File: config.mk
export PLATFORM = ihp-sg13g2
export DESIGN_NAME = gpin_cond
export DESIGN_NICKNAME = d
export VERILOG_FILES = /design/src/rtl/gpin_cond_pkg.sv /design/src/rtl/gpin_debounce_bit.sv /design/src/rtl/gpin_cond.sv
export SDC_FILE = /design/constraint.sdc
export NUM_CORES = 1
export LEC_CHECK = 0
export BUFFER_PORTS_ARGS = -buffer_cell sg13g2_buf_2
export CAP_MARGIN = 20
export CORE_MARGIN = 20
export CORE_UTILIZATION = 45
export DETAILED_ROUTE_END_ITERATION = 16
export PLACE_DENSITY_LB_ADDON = 0.15
export SYNTH_ARGS = -nofsm -noshare
export SYNTH_HDL_FRONTEND = slang
export SYNTH_SLANG_ARGS = --single-unit
File: constraint.sdc
create_clock -name clk -period 1 [get_ports clk]
set_input_delay 0.2 -clock clk [delete_from_list [all_inputs] [get_ports clk]]
set_output_delay 0.2 -clock clk [all_outputs]
set_load 0.05 [all_outputs]
File: src/rtl/gpin_cond_pkg.sv
// gpin_cond_pkg: register map, debounce width and a byte-lane helper shared by the gpin_cond slice.
`default_nettype none

package gpin_cond_pkg;

    localparam logic [1:0] REG_STATE   = 2'd0;
    localparam logic [1:0] REG_EVENT   = 2'd1;
    localparam logic [1:0] REG_MASK    = 2'd2;
    localparam logic [1:0] REG_CTRL    = 2'd3;

    localparam int         DBN_W       = 4;
    localparam logic [1:0] SEL_DEFAULT = 2'b10;

    // 32-bit enable covering the byte addressed by cpu_addr[1:0]
    function automatic logic [31:0] lane_mask(input logic [1:0] lane);
        return 32'h0000_00FF << {lane, 3'b000};
    endfunction

endpackage

`default_nettype wire

File: src/rtl/gpin_debounce_bit.sv
// gpin_debounce_bit: one-bit synchroniser, tick-driven debounce counter and stable output flop.
// Counter logic exists only when GPIN_COND_DEBOUNCE_EN is defined; otherwise the stable flop tracks sync.
`default_nettype none

module gpin_debounce_bit
    import gpin_cond_pkg::*;
#(
    parameter int SYNC_STAGES = 2
) (
    input  logic             clk,
    input  logic             reset,
    input  logic             pin_i,
`ifdef GPIN_COND_DEBOUNCE_EN
    input  logic             tick_i,
    input  logic [DBN_W-1:0] dbn_i,
`endif
    output logic             stable_o
);

    logic [SYNC_STAGES-1:0] sync_q;
    logic                   stable_q;
    logic                   stable_d;
    logic                   w_sync;

    assign w_sync   = sync_q[SYNC_STAGES-1];
    assign stable_o = stable_q;

    always_ff @(posedge clk) begin
        if (reset) begin
            sync_q   <= '0;
            stable_q <= 1'b0;
        end else begin
            sync_q   <= {sync_q[SYNC_STAGES-2:0], pin_i};
            stable_q <= stable_d;
        end
    end

`ifdef GPIN_COND_DEBOUNCE_EN
    logic [DBN_W-1:0] cnt_q;
    logic [DBN_W-1:0] cnt_d;

    // Compare with >= so a DBN lowered below an in-flight count still resolves
    always_comb begin
        cnt_d    = cnt_q;
        stable_d = stable_q;
        if (dbn_i == '0) begin
            stable_d = w_sync;
            cnt_d    = '0;
        end else if (w_sync == stable_q) begin
            cnt_d = '0;
        end else if (tick_i) begin
            if (cnt_q >= dbn_i) begin
                stable_d = w_sync;
                cnt_d    = '0;
            end else if (cnt_q != '1) begin
                cnt_d = cnt_q + 1'b1;
            end
        end
    end

    always_ff @(posedge clk) begin
        if (reset) begin
            cnt_q <= '0;
        end else begin
            cnt_q <= cnt_d;
        end
    end
`else
    always_comb begin
        stable_d = w_sync;
    end
`endif

endmodule

`default_nettype wire

File: src/rtl/gpin_cond.sv
// gpin_cond: 32-bit input conditioner (sync, optional debounce, change events, irq) with a byte-wide CPU window.
// Build macro GPIN_COND_DEBOUNCE_EN adds the prescaler, per-bit counters and the CTRL register.
`default_nettype none

module gpin_cond
    import gpin_cond_pkg::*;
#(
    parameter logic [1:0] SEL         = SEL_DEFAULT,
    parameter int         SYNC_STAGES = 2
) (
    input  logic        clk,
    input  logic        reset,
    input  logic [31:0] pin_in,
    output logic [31:0] gpin,
    input  logic [7:0]  cpu_do,
    input  logic [7:0]  cpu_addr,
    output logic [7:0]  cpu_di,
    input  logic        rd,
    input  logic        wr,
    output logic        irq
);

    logic [31:0] event_q, event_d;
    logic [31:0] mask_q,  mask_d;
    logic [31:0] gprev_q;
    logic [7:0]  cpu_di_q, cpu_di_d;
    logic        irq_q;

    logic        w_sel;
    logic [1:0]  w_reg;
    logic [1:0]  w_lane;
    logic [31:0] w_wmask;
    logic [31:0] w_wdata;
    logic [31:0] w_stable;
    logic [31:0] w_ctrl;
    logic [31:0] w_rdata;
    logic        w_unused;

    assign w_sel    = (cpu_addr[7:6] == SEL);
    assign w_reg    = cpu_addr[3:2];
    assign w_lane   = cpu_addr[1:0];
    assign w_wmask  = lane_mask(w_lane);
    assign w_wdata  = {4{cpu_do}};
    assign w_unused = &{1'b0, rd, cpu_addr[5:4]};

`ifdef GPIN_COND_DEBOUNCE_EN
    logic [7:0]       presc_q, presc_d;
    logic [7:0]       pcnt_q,  pcnt_d;
    logic [DBN_W-1:0] dbn_q,   dbn_d;
    logic             w_tick;
    logic             w_wr_ctrl;

    assign w_wr_ctrl = wr && w_sel && (w_reg == REG_CTRL);
    assign w_tick    = (pcnt_q >= presc_q);
    assign w_ctrl    = {16'h0000, 4'h0, dbn_q, presc_q};

    // Writing PRESC restarts the shared prescaler from zero
    always_comb begin
        presc_d = presc_q;
        dbn_d   = dbn_q;
        pcnt_d  = w_tick ? 8'd0 : pcnt_q + 8'd1;
        if (w_wr_ctrl && (w_lane == 2'd0)) begin
            presc_d = cpu_do;
            pcnt_d  = 8'd0;
        end
        if (w_wr_ctrl && (w_lane == 2'd1)) begin
            dbn_d = cpu_do[DBN_W-1:0];
        end
    end

    always_ff @(posedge clk) begin
        if (reset) begin
            presc_q <= '0;
            pcnt_q  <= '0;
            dbn_q   <= '0;
        end else begin
            presc_q <= presc_d;
            pcnt_q  <= pcnt_d;
            dbn_q   <= dbn_d;
        end
    end
`else
    assign w_ctrl = 32'h0000_0000;
`endif

    for (genvar i = 0; i < 32; i++) begin : g_bit
        gpin_debounce_bit #(
            .SYNC_STAGES (SYNC_STAGES)
        ) u_bit (
            .clk      (clk),
            .reset    (reset),
            .pin_i    (pin_in[i]),
`ifdef GPIN_COND_DEBOUNCE_EN
            .tick_i   (w_tick),
            .dbn_i    (dbn_q),
`endif
            .stable_o (w_stable[i])
        );
    end

    always_comb begin
        mask_d  = mask_q;
        event_d = event_q;
        if (wr && w_sel && (w_reg == REG_MASK)) begin
            mask_d = (mask_q & ~w_wmask) | (w_wdata & w_wmask);
        end
        if (wr && w_sel && (w_reg == REG_EVENT)) begin
            event_d = event_q & ~(w_wdata & w_wmask);
        end
        // A fresh edge overrides a same-cycle clear
        event_d = event_d | (w_stable ^ gprev_q);
    end

    always_comb begin
        w_rdata = 32'h0000_0000;
        case (w_reg)
            REG_STATE: w_rdata = w_stable;
            REG_EVENT: w_rdata = event_q;
            REG_MASK:  w_rdata = mask_q;
            REG_CTRL:  w_rdata = w_ctrl;
            default:   w_rdata = 32'h0000_0000;
        endcase
        cpu_di_d = w_sel ? w_rdata[{w_lane, 3'b000} +: 8] : 8'h00;
    end

    always_ff @(posedge clk) begin
        if (reset) begin
            event_q  <= '0;
            mask_q   <= '0;
            gprev_q  <= '0;
            cpu_di_q <= '0;
            irq_q    <= 1'b0;
        end else begin
            event_q  <= event_d;
            mask_q   <= mask_d;
            gprev_q  <= w_stable;
            cpu_di_q <= cpu_di_d;
            irq_q    <= |(event_q & mask_q);
        end
    end

    assign gpin   = w_stable;
    assign cpu_di = cpu_di_q;
    assign irq    = irq_q;

endmodule

`default_nettype wire

==> out/qor.csv, run 1 <==
stage;metric;value;unit
outcome;status;completed;
clock_network;clock slew at reported path FFs;0.03;ns
timing;fmax;1010;MHz
grt;Overflow after GRT;0;
run;max_cap viols;0;
clock_network;CTS max path bufs;3;
die;# IOs;93;
yosys;Synth top area share;63.8;%
placement;Placed Cells;1130;
die;Starting Density;46.0;%
yosys;most frequent cell after synthesis;dfrbpq_1;
final_layout;fin util;60.5;%
yosys;Mapped Cells;752;
critical_path;CP Capture Type;flop;
yosys;synth top area cells;dfrbpq_1 (64%), nor2b_1 (7.7%), mux2_1 (4.7%);
timing;Fin Clk Skew;0.0112;ns
timing;Fin. Hold Viols;0;
die;Die Y;225;um
drt;Initial DRC Count;287;
yosys;Main synth FF type;dfrbpq_1;
grt;GR Util All Layers;7.76;%
drt;total number of vias;5939;
drt;DRC errors left;0;
clock_network;CTS Sinks;201;
timing;Rel. slew slack;90.6;%
yosys;register area share after synthesis;63.8;%
clock_network;CTS tree;built;
final_layout;area grow syn2layout;31.4;%
timing;Slew Limit Fails;0;
final_layout;Post-layout nets;1205;
critical_path;critical path class;in2reg;
timing;minimum clock period;0.991;ns
drt;DRT Wirelength;29.7;mm
power;power density over cell area;936;mW/mm2
yosys;Yosys Warn Count;1;
placement;GPL Wtd Cong;0.510;
clock_network;Root Buffer;buf_8;
final_layout;area of the multi-input gates;0.00481;mm2
die;tap cells;0;
die;core footprint;0.0335;mm2
clock_network;CTS Buf Count;31;
yosys;Synth Area per Inst;20.5;um2
final_layout;register area;0.00985;mm2
worst_hold_path;hold crit path type;in2reg;
yosys;synth unique cells;26;
timing;RSZ-0062 raised after global routing;yes;
final_layout;antenna fix cells;0;
grt;first-pass GRT wire length;44.9;mm
die;Die W;225;um
placement;final HPWL from detailed placement;23.8;mm
final_layout;fin area;0.0203;mm2
drt;routed vias/inst;5.14;
placement;post-placement cell area;0.0188;mm2
grt;largest net degree at the start of global routing;9;
critical_path;r2r startpoint;event_q[29]$_SDFF_PP0_;
drt;antenna-violating nets left;0;
timing;endpoints failing setup;0;
power;maximum vdd drop;12100;uV
yosys;Synth area leader;dfrbpq_1;
timing;worst-margin pin slew;0.237;ns
grt;initial antenna violation count;0;
critical_path;Worst Path Required;1.19;ns
die;DIE AREA;0.0507;mm2
critical_path;type of origin of the critical path;input pin;
yosys;Post-Synthesis Cell Area;0.0154;mm2
critical_path;CP Max Fanout;8;
grt;vias in the first global route;6233;
final_layout;fillers;1696;
yosys;Seq cells post-synth;201;
critical_path;Worst Setup SP;cpu_addr[3];
drt;drt wl/cell;25.7;um
yosys;top cells by count, synth;dfrbpq_1 (201), nor2b_1 (131), a21oi_1 (64), buf_1 (62), nand2_1 (59);
critical_path;crit path DAT;1.18;ns
timing;setup tns final;0;ns
clock_network;worst skew pair latency;0.30;ns
worst_hold_path;hold path startpoint;pin_in[25];
final_layout;Post-Layout Cell Count;1155;
clock_network;CTS H-tree lvls;2;
clock_network;CTS Hold Bufs;0;
die;FP Rows;48;
timing;Tcrit/Tclk final;99.1;%
final_layout;share of layout cells above drive strength 1;16.8;%
power;static leakage;0.965;uW
placement;port buffer count;89;
timing;pins over their fanout limit;0;
drt;drt first pass iters;4;
area by class of cell:
cell class / count / share of cell area, %
Clock inverter: 1 / 0.0268
Inverter: 11 / 0.295
Multi-Input combinational cell: 458 / 23.7
Timing Repair Buffer: 249 / 13.2
Tie cell: 201 / 7.19
Clock buffer: 34 / 7.06
Sequential cell: 201 / 48.5
registers in the layout, indices dropped and copies added (netlist names):
register	cells
cpu_di	8
event_q	32
g_bit.u_bit.stable_o	32
g_bit.u_bit.sync_q	64
gprev_q	32
irq	1
mask_q	32
timing repair:
action,in CTS,in global routing
endpoints found under the setup margin,19,11
gates resized for setup,10,13
setup buffers,0,0
pin swaps,1,2
worst max-delay path, cell delays in order:
cell and delay [ns]:
buf_2 0.08, buf_8 0.10, buf_8 0.08, buf_4 0.12
mux2_1 0.17, a221oi_1 0.23, nor3_1 0.08, a21o_1 0.11
per-layer routing:
layer / vias up / track usage (%) / wire length (um)
Metal3: 105 / 12.5 / 13200
Metal2: 2528 / 19.2 / 15800
Metal1: 3306 / - / -
Metal4: 0 / 0.0516 / 617
Metal5: - / 0 / 0
power breakdown:
| part | switching (uW) | internal [uW] |
|---|---|---|
| Clock | 2250 | 4560 |
| Sequential | 83.8 | 11200 |
| Combinational | 499 | 426 |
| Total | 2840 | 16200 |
stage by stage:
step                setup WS (ns)  hold slack [ns]  total power, uW
CTS                       0.00173           0.0318            19100
finish                    0.00907           0.0544            19000
detailed placement         -0.464            0.247            12200
global placement           -0.194            0.246            12200
floorplan                 0.00733            0.246            11800
global route              -0.0356           0.0188            19500
path summary, 6_finish.rpt:
kind,to,slack [ns],cells after the start
max,cpu_di[7]$_SDFF_PP0_,0.009,8
min,g_bit[25].u_bit.sync_q[0]$_SDFF_PP0_,0.05,2
max reg2reg,irq$_SDFF_PP0_,0.04,5
min reg2reg,g_bit[23].u_bit.stable_o$_SDFF_PP0_,0.25,1
cell families after synthesis:
family / after synthesis / synth area share (%)
flops: 201 / 63.8
simple gates: 234 / 13.3
xor+xnor: 32 / 3.01
mux: 40 / 4.70
compound gates: 152 / 10.1
other cells: 1 / 0.0470
buf+inv: 92 / 5.08
cells in the final DEF, fill, tap and decap left out:
cell type,instances
mux2_1,40
buf_2,97
a221oi_1,16
buf_16,29
nand2_1,59
buf_4,32
nor2b_2,2
xnor2_1,32
nor2_1,2
nand3b_1,1
a22oi_1,32
buf_1,92
nand4_1,9
inv_1,12
nor4_2,1
o21ai_1,32
a21oi_1,64
and4_1,3
tiehi,201
buf_8,33
nor2b_1,131
nand3_1,9
nor3_1,8
a21o_1,8
dfrbpq_1,201
and2_1,9
No activity file was read; power rests on OpenSTA's default activity.
==> run 2: changes to the inputs <==
Settings changed: PLACE_DENSITY set to 0.69, PLACE_DENSITY_LB_ADDON 0.15 to not set, SYNTH_HIERARCHICAL set to 1.
==> run 2 against run 1 <==
Against the previous run:
- clock power increased by 0.6%
- global-route usage decreased by 0.12 points
- fmax increased by 1.6%
- clock skew increased by 0.00075 ns
- first-iteration DRC count increased by 25%
- register-to-register slack got worse by 0.02 ns
- critical path type is now reg2reg
- critical endpoint is now irq$_SDFF_PP0_
- largest cell class unchanged
- highest routed layer unchanged
==> out/qor.csv, run 2 <==
stage;metric;value;unit
clock_network;CTS Buf Count;31;
die;Die W;225;um
die;Die Y;225;um
yosys;Post-Synthesis Cell Area;0.0154;mm2
grt;first-pass GRT wire length;44.3;mm
yosys;synth unique cells;27;
yosys;register area share after synthesis;64.0;%
drt;drt wl/cell;26.1;um
clock_network;Root Buffer;buf_8;
critical_path;Max stage delay on crit path;0.29;ns
drt;routed vias/inst;5.26;
timing;endpoints failing setup;0;
run;max_cap viols;0;
timing;Fin. Hold Viols;0;
timing;worst-margin pin slew;0.275;ns
critical_path;crit-path cells;a22oi_1, nand4_1, nor4_1, nor2_1;
critical_path;CP Max Fanout;3;
yosys;most frequent cell after synthesis;dfrbpq_1;
power;maximum vdd drop;20200;uV
clock_network;CTS max path bufs;3;
timing;Tcrit/Tclk final;97.5;%
grt;GR Util All Layers;7.64;%
critical_path;CP Capture Type;flop;
yosys;synth top area cells;dfrbpq_1 (64%), nor2b_1 (7.7%), mux2_1 (4.7%);
final_layout;commonest non-fill, non-tap cell in the layout;tiehi;
die;FP Rows;48;
placement;final HPWL from detailed placement;23.0;mm
clock_network;CTS Sinks;201;
clock_network;Post-CTS Setup Inserts;0;
final_layout;area grow syn2layout;29.4;%
yosys;Main synth FF type;dfrbpq_1;
yosys;top cells by count, synth;dfrbpq_1 (201), nor2b_1 (131), a21oi_1 (63), nand2_1 (58), mux2_1 (40);
yosys;Synth area leader;dfrbpq_1;
timing;pins over their fanout limit;0;
critical_path;Worst Path Required;1.18;ns
final_layout;Largest Register;g_bit.u_bit/sync_q;
worst_hold_path;hold crit path type;in2reg;
timing;minimum clock period;0.975;ns
drt;antenna-violating nets left;0;
power;Power, Total;19000;uW
drt;Initial DRC Count;358;
die;DIE AREA;0.0506;mm2
clock_network;CTS tree;built;
die;core footprint;0.0334;mm2
final_layout;max FFs per register;64;
timing;RSZ-0062 raised after global routing;no;
final_layout;Post-layout nets;1171;
timing;Slew Limit Fails;0;
clock_network;CTS H-tree lvls;2;
yosys;Seq cells post-synth;201;
final_layout;share of layout cells above drive strength 1;16.4;%
drt;DRT Wirelength;29.2;mm
grt;largest net degree at the start of global routing;9;
drt;DRC errors left;0;
timing;fmax;1030;MHz
timing;Rel. slew slack;89.0;%
drt;total number of vias;5895;
die;# IOs;93;
die;Starting Density;46.0;%
yosys;Mapped Cells;740;
clock_network;CTS Hold Bufs;0;
yosys;Yosys Warn Count;35;
critical_path;Worst path slowest cell;nor4_1;
critical_path;crit path DAT;1.15;ns
die;tap cells;0;
outcome;status;completed;
grt;initial antenna violation count;0;
grt;Overflow after GRT;0;
grt;vias in the first global route;6100;
timing;setup slack after layout;0.0246;ns
placement;port buffer count;89;
yosys;Synth top area share;64.0;%
drt;drt first pass iters;4;
timing;Hold WS;0.0481;ns
power;static leakage;0.980;uW
timing;Fin Clk Skew;0.0120;ns
power;power density over cell area;954;mW/mm2
final_layout;fillers;1692;
yosys;Synth Area per Inst;20.8;um2
clock_network;clock slew at reported path FFs;0.03;ns
final_layout;most frequent cells in the layout;tiehi (201), dfrbpq_1 (200), nor2b_1 (131);
critical_path;type of origin of the critical path;flop;
critical_path;critical path class;reg2reg;
timing;setup tns final;0;ns
placement;pre-CTS setup slack;-0.203;ns
placement;GPL Wtd Cong;0.521;
final_layout;fin util;59.5;%
final_layout;antenna fix cells;0;
clock_network;worst skew pair latency;0.30;ns
[run 2: changes by cell type in the layout (fill, tap and decap cells not counted), moves of 4 or more]
| cell | before | now |
|---|---|---|
| buf_1 | 92 | 69 |
| buf_4 | 32 | 20 |
| buf_2 | 97 | 103 |
| buf_8 | 33 | 29 |
[run 2: logic make-up after synthesis]
family	Yosys count	share of synthesized area, %
AOI/OAI and AO/OA	152	10.1
xor gates and xnor gates	32	3.02
buffers and inverters	49	3.20
DFF	201	64.0
muxes	40	4.72
other	33	1.56
and+or+nand+nor	233	13.4
[run 2: final timing paths]
| path | from | to | slack, ns | cells after the start |
|---|---|---|---|---|
| max | mask_q[13]$_SDFFE_PP0P_ | irq$_SDFF_PP0_ | 0.02 | 4 |
| min | pin_in[2] | g_bit[2].u_bit/sync_q[0]$_SDFF_PP0_ | 0.05 | 2 |
| max reg2reg | mask_q[13]$_SDFFE_PP0P_ | irq$_SDFF_PP0_ | 0.02 | 4 |
| min reg2reg | g_bit[0].u_bit/sync_q[1]$_SDFF_PP0_ | g_bit[0].u_bit/stable_o$_SDFF_PP0_ | 0.25 | 1 |
[run 2: timing repair]
item,in CTS,in global routing
resized for setup,4,5
pin swaps,0,0
endpoints found under the setup margin,3,5
[run 2: stage by stage]
stage               cell area, um2  std cells
floorplan                    16600        908
global placement             18400       1088
detailed placement           18400       1089
CTS                          19900       1123
global route                 19900       1121
finish                       19900       1121
[run 2: cell type report]
| type | count | area, um2 | area share (%) |
|---|---|---|---|
| sequential | 201 | 9850 | 49.5 |
| multi-input combinational | 457 | 4800 | 24.1 |
| timing repair buffer | 216 | 2290 | 11.5 |
| tie | 201 | 1460 | 7.33 |
| clock buffer | 34 | 1430 | 7.20 |
| inverter | 11 | 59.9 | 0.301 |
| clock inverter | 1 | 5.44 | 0.0274 |
[run 2: critical path, delay by kind of cell, from the launching register on]
| family | cells | cell delay [ns] |
|---|---|---|
| simple gates | 3 | 0.52 |
| compound gates | 1 | 0.13 |
| flops | 1 | 0.21 |
[run 2: layer usage]
layer,track usage (%),wire [um],vias up,share of wire [%]
Metal1,-,-,3227,-
Metal2,19.3,15800,2512,54
Metal3,11.6,12000,156,41
Metal4,0.647,1400,0,4.8
Metal5,0,0,-,0
[run 2: power by group]
| group | total, uW | switching, uW | internal [uW] |
|---|---|---|---|
| combinational | 869 | 478 | 391 |
| sequential | 11300 | 91.5 | 11200 |
| clock | 6850 | 2290 | 4550 |
==> run 3: changes to the inputs <==
Settings changed: RECOVER_POWER set to 50.
==> run 3 against run 2 <==
Against the previous run:
- critical path depth unchanged
- register-to-register slack better by 0.03 ns
- global-route usage unchanged
- die area unchanged
- utilization down 0.17 points
- non-clock buffer count unchanged
- combinational power down 1%
- critical endpoint unchanged
==> out/qor.csv, run 3 (synthesis gave the netlist of run 2 again) <==
stage;metric;value;unit
clock_network;Post-CTS Setup Inserts;0;
final_layout;fin area;0.0198;mm2
drt;DRT Wirelength;29.2;mm
critical_path;r2r startpoint;event_q[21]$_SDFF_PP0_;
die;Die Y;225;um
grt;Overflow after GRT;0;
power;Switch Pwr;2860;uW
grt;largest net degree at the start of global routing;9;
power;Reg power frac;59.4;%
run;max_cap viols;0;
power;Power, Total;19000;uW
clock_network;CTS tree;built;
grt;initial antenna violation count;0;
die;Starting Density;46.0;%
die;DIE AREA;0.0506;mm2
timing;fmax;1060;MHz
placement;post-placement cell area;0.0184;mm2
clock_network;Root Buffer;buf_8;
final_layout;fin util;59.3;%
clock_network;CTS Sinks;201;
worst_hold_path;hold path startpoint;pin_in[2];
grt;first-pass GRT wire length;44.3;mm
timing;worst-margin pin slew;0.236;ns
timing;Rel. slew slack;90.6;%
die;core footprint;0.0334;mm2
outcome;status;completed;
final_layout;share of layout cells above drive strength 1;15.8;%
drt;DRC errors left;0;
drt;top sig layer;Metal5;
clock_network;clock slew at reported path FFs;0.03;ns
placement;pre-CTS setup slack;-0.203;ns
drt;Initial DRC Count;341;
critical_path;CP Capture Type;flop;
final_layout;area grow syn2layout;29.0;%
critical_path;CP Max Fanout;3;
power;maximum vdd drop;20200;uV
final_layout;antenna fix cells;0;
power;static leakage;0.981;uW
die;FP Rows;48;
final_layout;max FFs per register;64;
clock_network;CTS max path bufs;3;
clock_network;CTS Buf Count;31;
clock_network;CTS H-tree lvls;2;
timing;Slew Limit Fails;0;
placement;port buffer count;89;
critical_path;Worst Path Required;1.18;ns
drt;drt first pass iters;4;
final_layout;most frequent cells in the layout;tiehi (201), dfrbpq_1 (200), nor2b_1 (131);
timing;minimum clock period;0.943;ns
final_layout;Post-layout nets;1171;
timing;endpoints failing setup;0;
clock_network;worst skew pair latency;0.30;ns
placement;final HPWL from detailed placement;23.0;mm
critical_path;type of origin of the critical path;flop;
die;tap cells;0;
drt;WL Metal3;12.0;mm
grt;vias in the first global route;6100;
drt;drt wl/cell;26.0;um
timing;setup slack after layout;0.0572;ns
drt;antenna-violating nets left;0;
grt;GR Util All Layers;7.64;%
drt;Metal4 wire length;1.32;mm
timing;RSZ-0062 raised after global routing;no;
power;Pint;16100;uW
power;power density over cell area;956;mW/mm2
final_layout;Largest Register;g_bit.u_bit/sync_q;
timing;Tcrit/Tclk final;94.3;%
placement;GPL Wtd Cong;0.521;
worst_hold_path;hold crit path type;in2reg;
timing;Fin. Hold Viols;0;
drt;total number of vias;5909;
critical_path;crit path DAT;1.12;ns
power;logic gate share of total power;4.5;%
timing;pins over their fanout limit;0;
power;clock share of power;36.1;%
drt;Metal2 Routed Length;15.8;mm
critical_path;Worst Setup SP;event_q[21]$_SDFF_PP0_;
critical_path;critical path class;reg2reg;
drt;routed vias/inst;5.27;
die;Die W;225;um
power;Sw Share;15.1;%
die;# IOs;93;
final_layout;commonest non-fill, non-tap cell in the layout;tiehi;
timing;Fin Clk Skew;0.0114;ns
==> run 3: final cells by class <==
cell class | count | area (um2)
multi-input combinational | 457 | 4800
clock buffer | 34 | 1430
tie | 201 | 1460
timing repair buffer | 216 | 2240
inverter | 11 | 59.9
clock inverter | 1 | 5.44
fill | 1696 | 13600
sequential | 201 | 9850
==> run 3: power groups by stage <==
stage               registers, uW  clock network [uW]  logic, uW
floorplan                   11400                   0        424
global placement            11300                   0        843
detailed placement          11400                   0        855
CTS                         11300                6970        859
global route                11300                7230        940
finish                      11300                6840        856
==> run 3: metrics by stage <==
stage                     std cells  setup TNS, ns  hold WS [ns]
final                          1121              0        0.0494
after global routing           1121              0        0.0188
after CTS                      1123              0        0.0275
after detailed placement       1089          -7.32         0.248
after global placement         1088          -6.77         0.247
after floorplan                 908              0         0.243
==> run 3: per-layer routing <==
metal | GRT usage (%) | vias to the layer above
Metal5 | 0 | -
Metal2 | 19.3 | 2523
Metal1 | - | 3225
Metal4 | 0.647 | 2
Metal3 | 11.6 | 159
==> run 3: worst max-delay path: stages (launching register included) <==
cell and delay (ns):
dfrbpq_1 0.19, a22oi_1 0.13, nand4_1 0.17, nor4_1 0.26
nor2_1 0.07
==> run 3: path summary, 6_finish.rpt <==
kind / to / slack [ns] / cells after the start
setup / recovery: irq$_SDFF_PP0_ / 0.06 / 4
hold / removal: g_bit[2].u_bit/sync_q[0]$_SDFF_PP0_ / 0.05 / 2
setup reg to reg: irq$_SDFF_PP0_ / 0.06 / 4
hold reg to reg: g_bit[0].u_bit/stable_o$_SDFF_PP0_ / 0.25 / 1
==> run 3: repair_timing <==
action	in CTS	in global routing
setup endpoints to repair	3	5
hold buffers	0	0
gates resized for setup	4	5
pin swaps	0	0
endpoints found under the hold margin	0	0
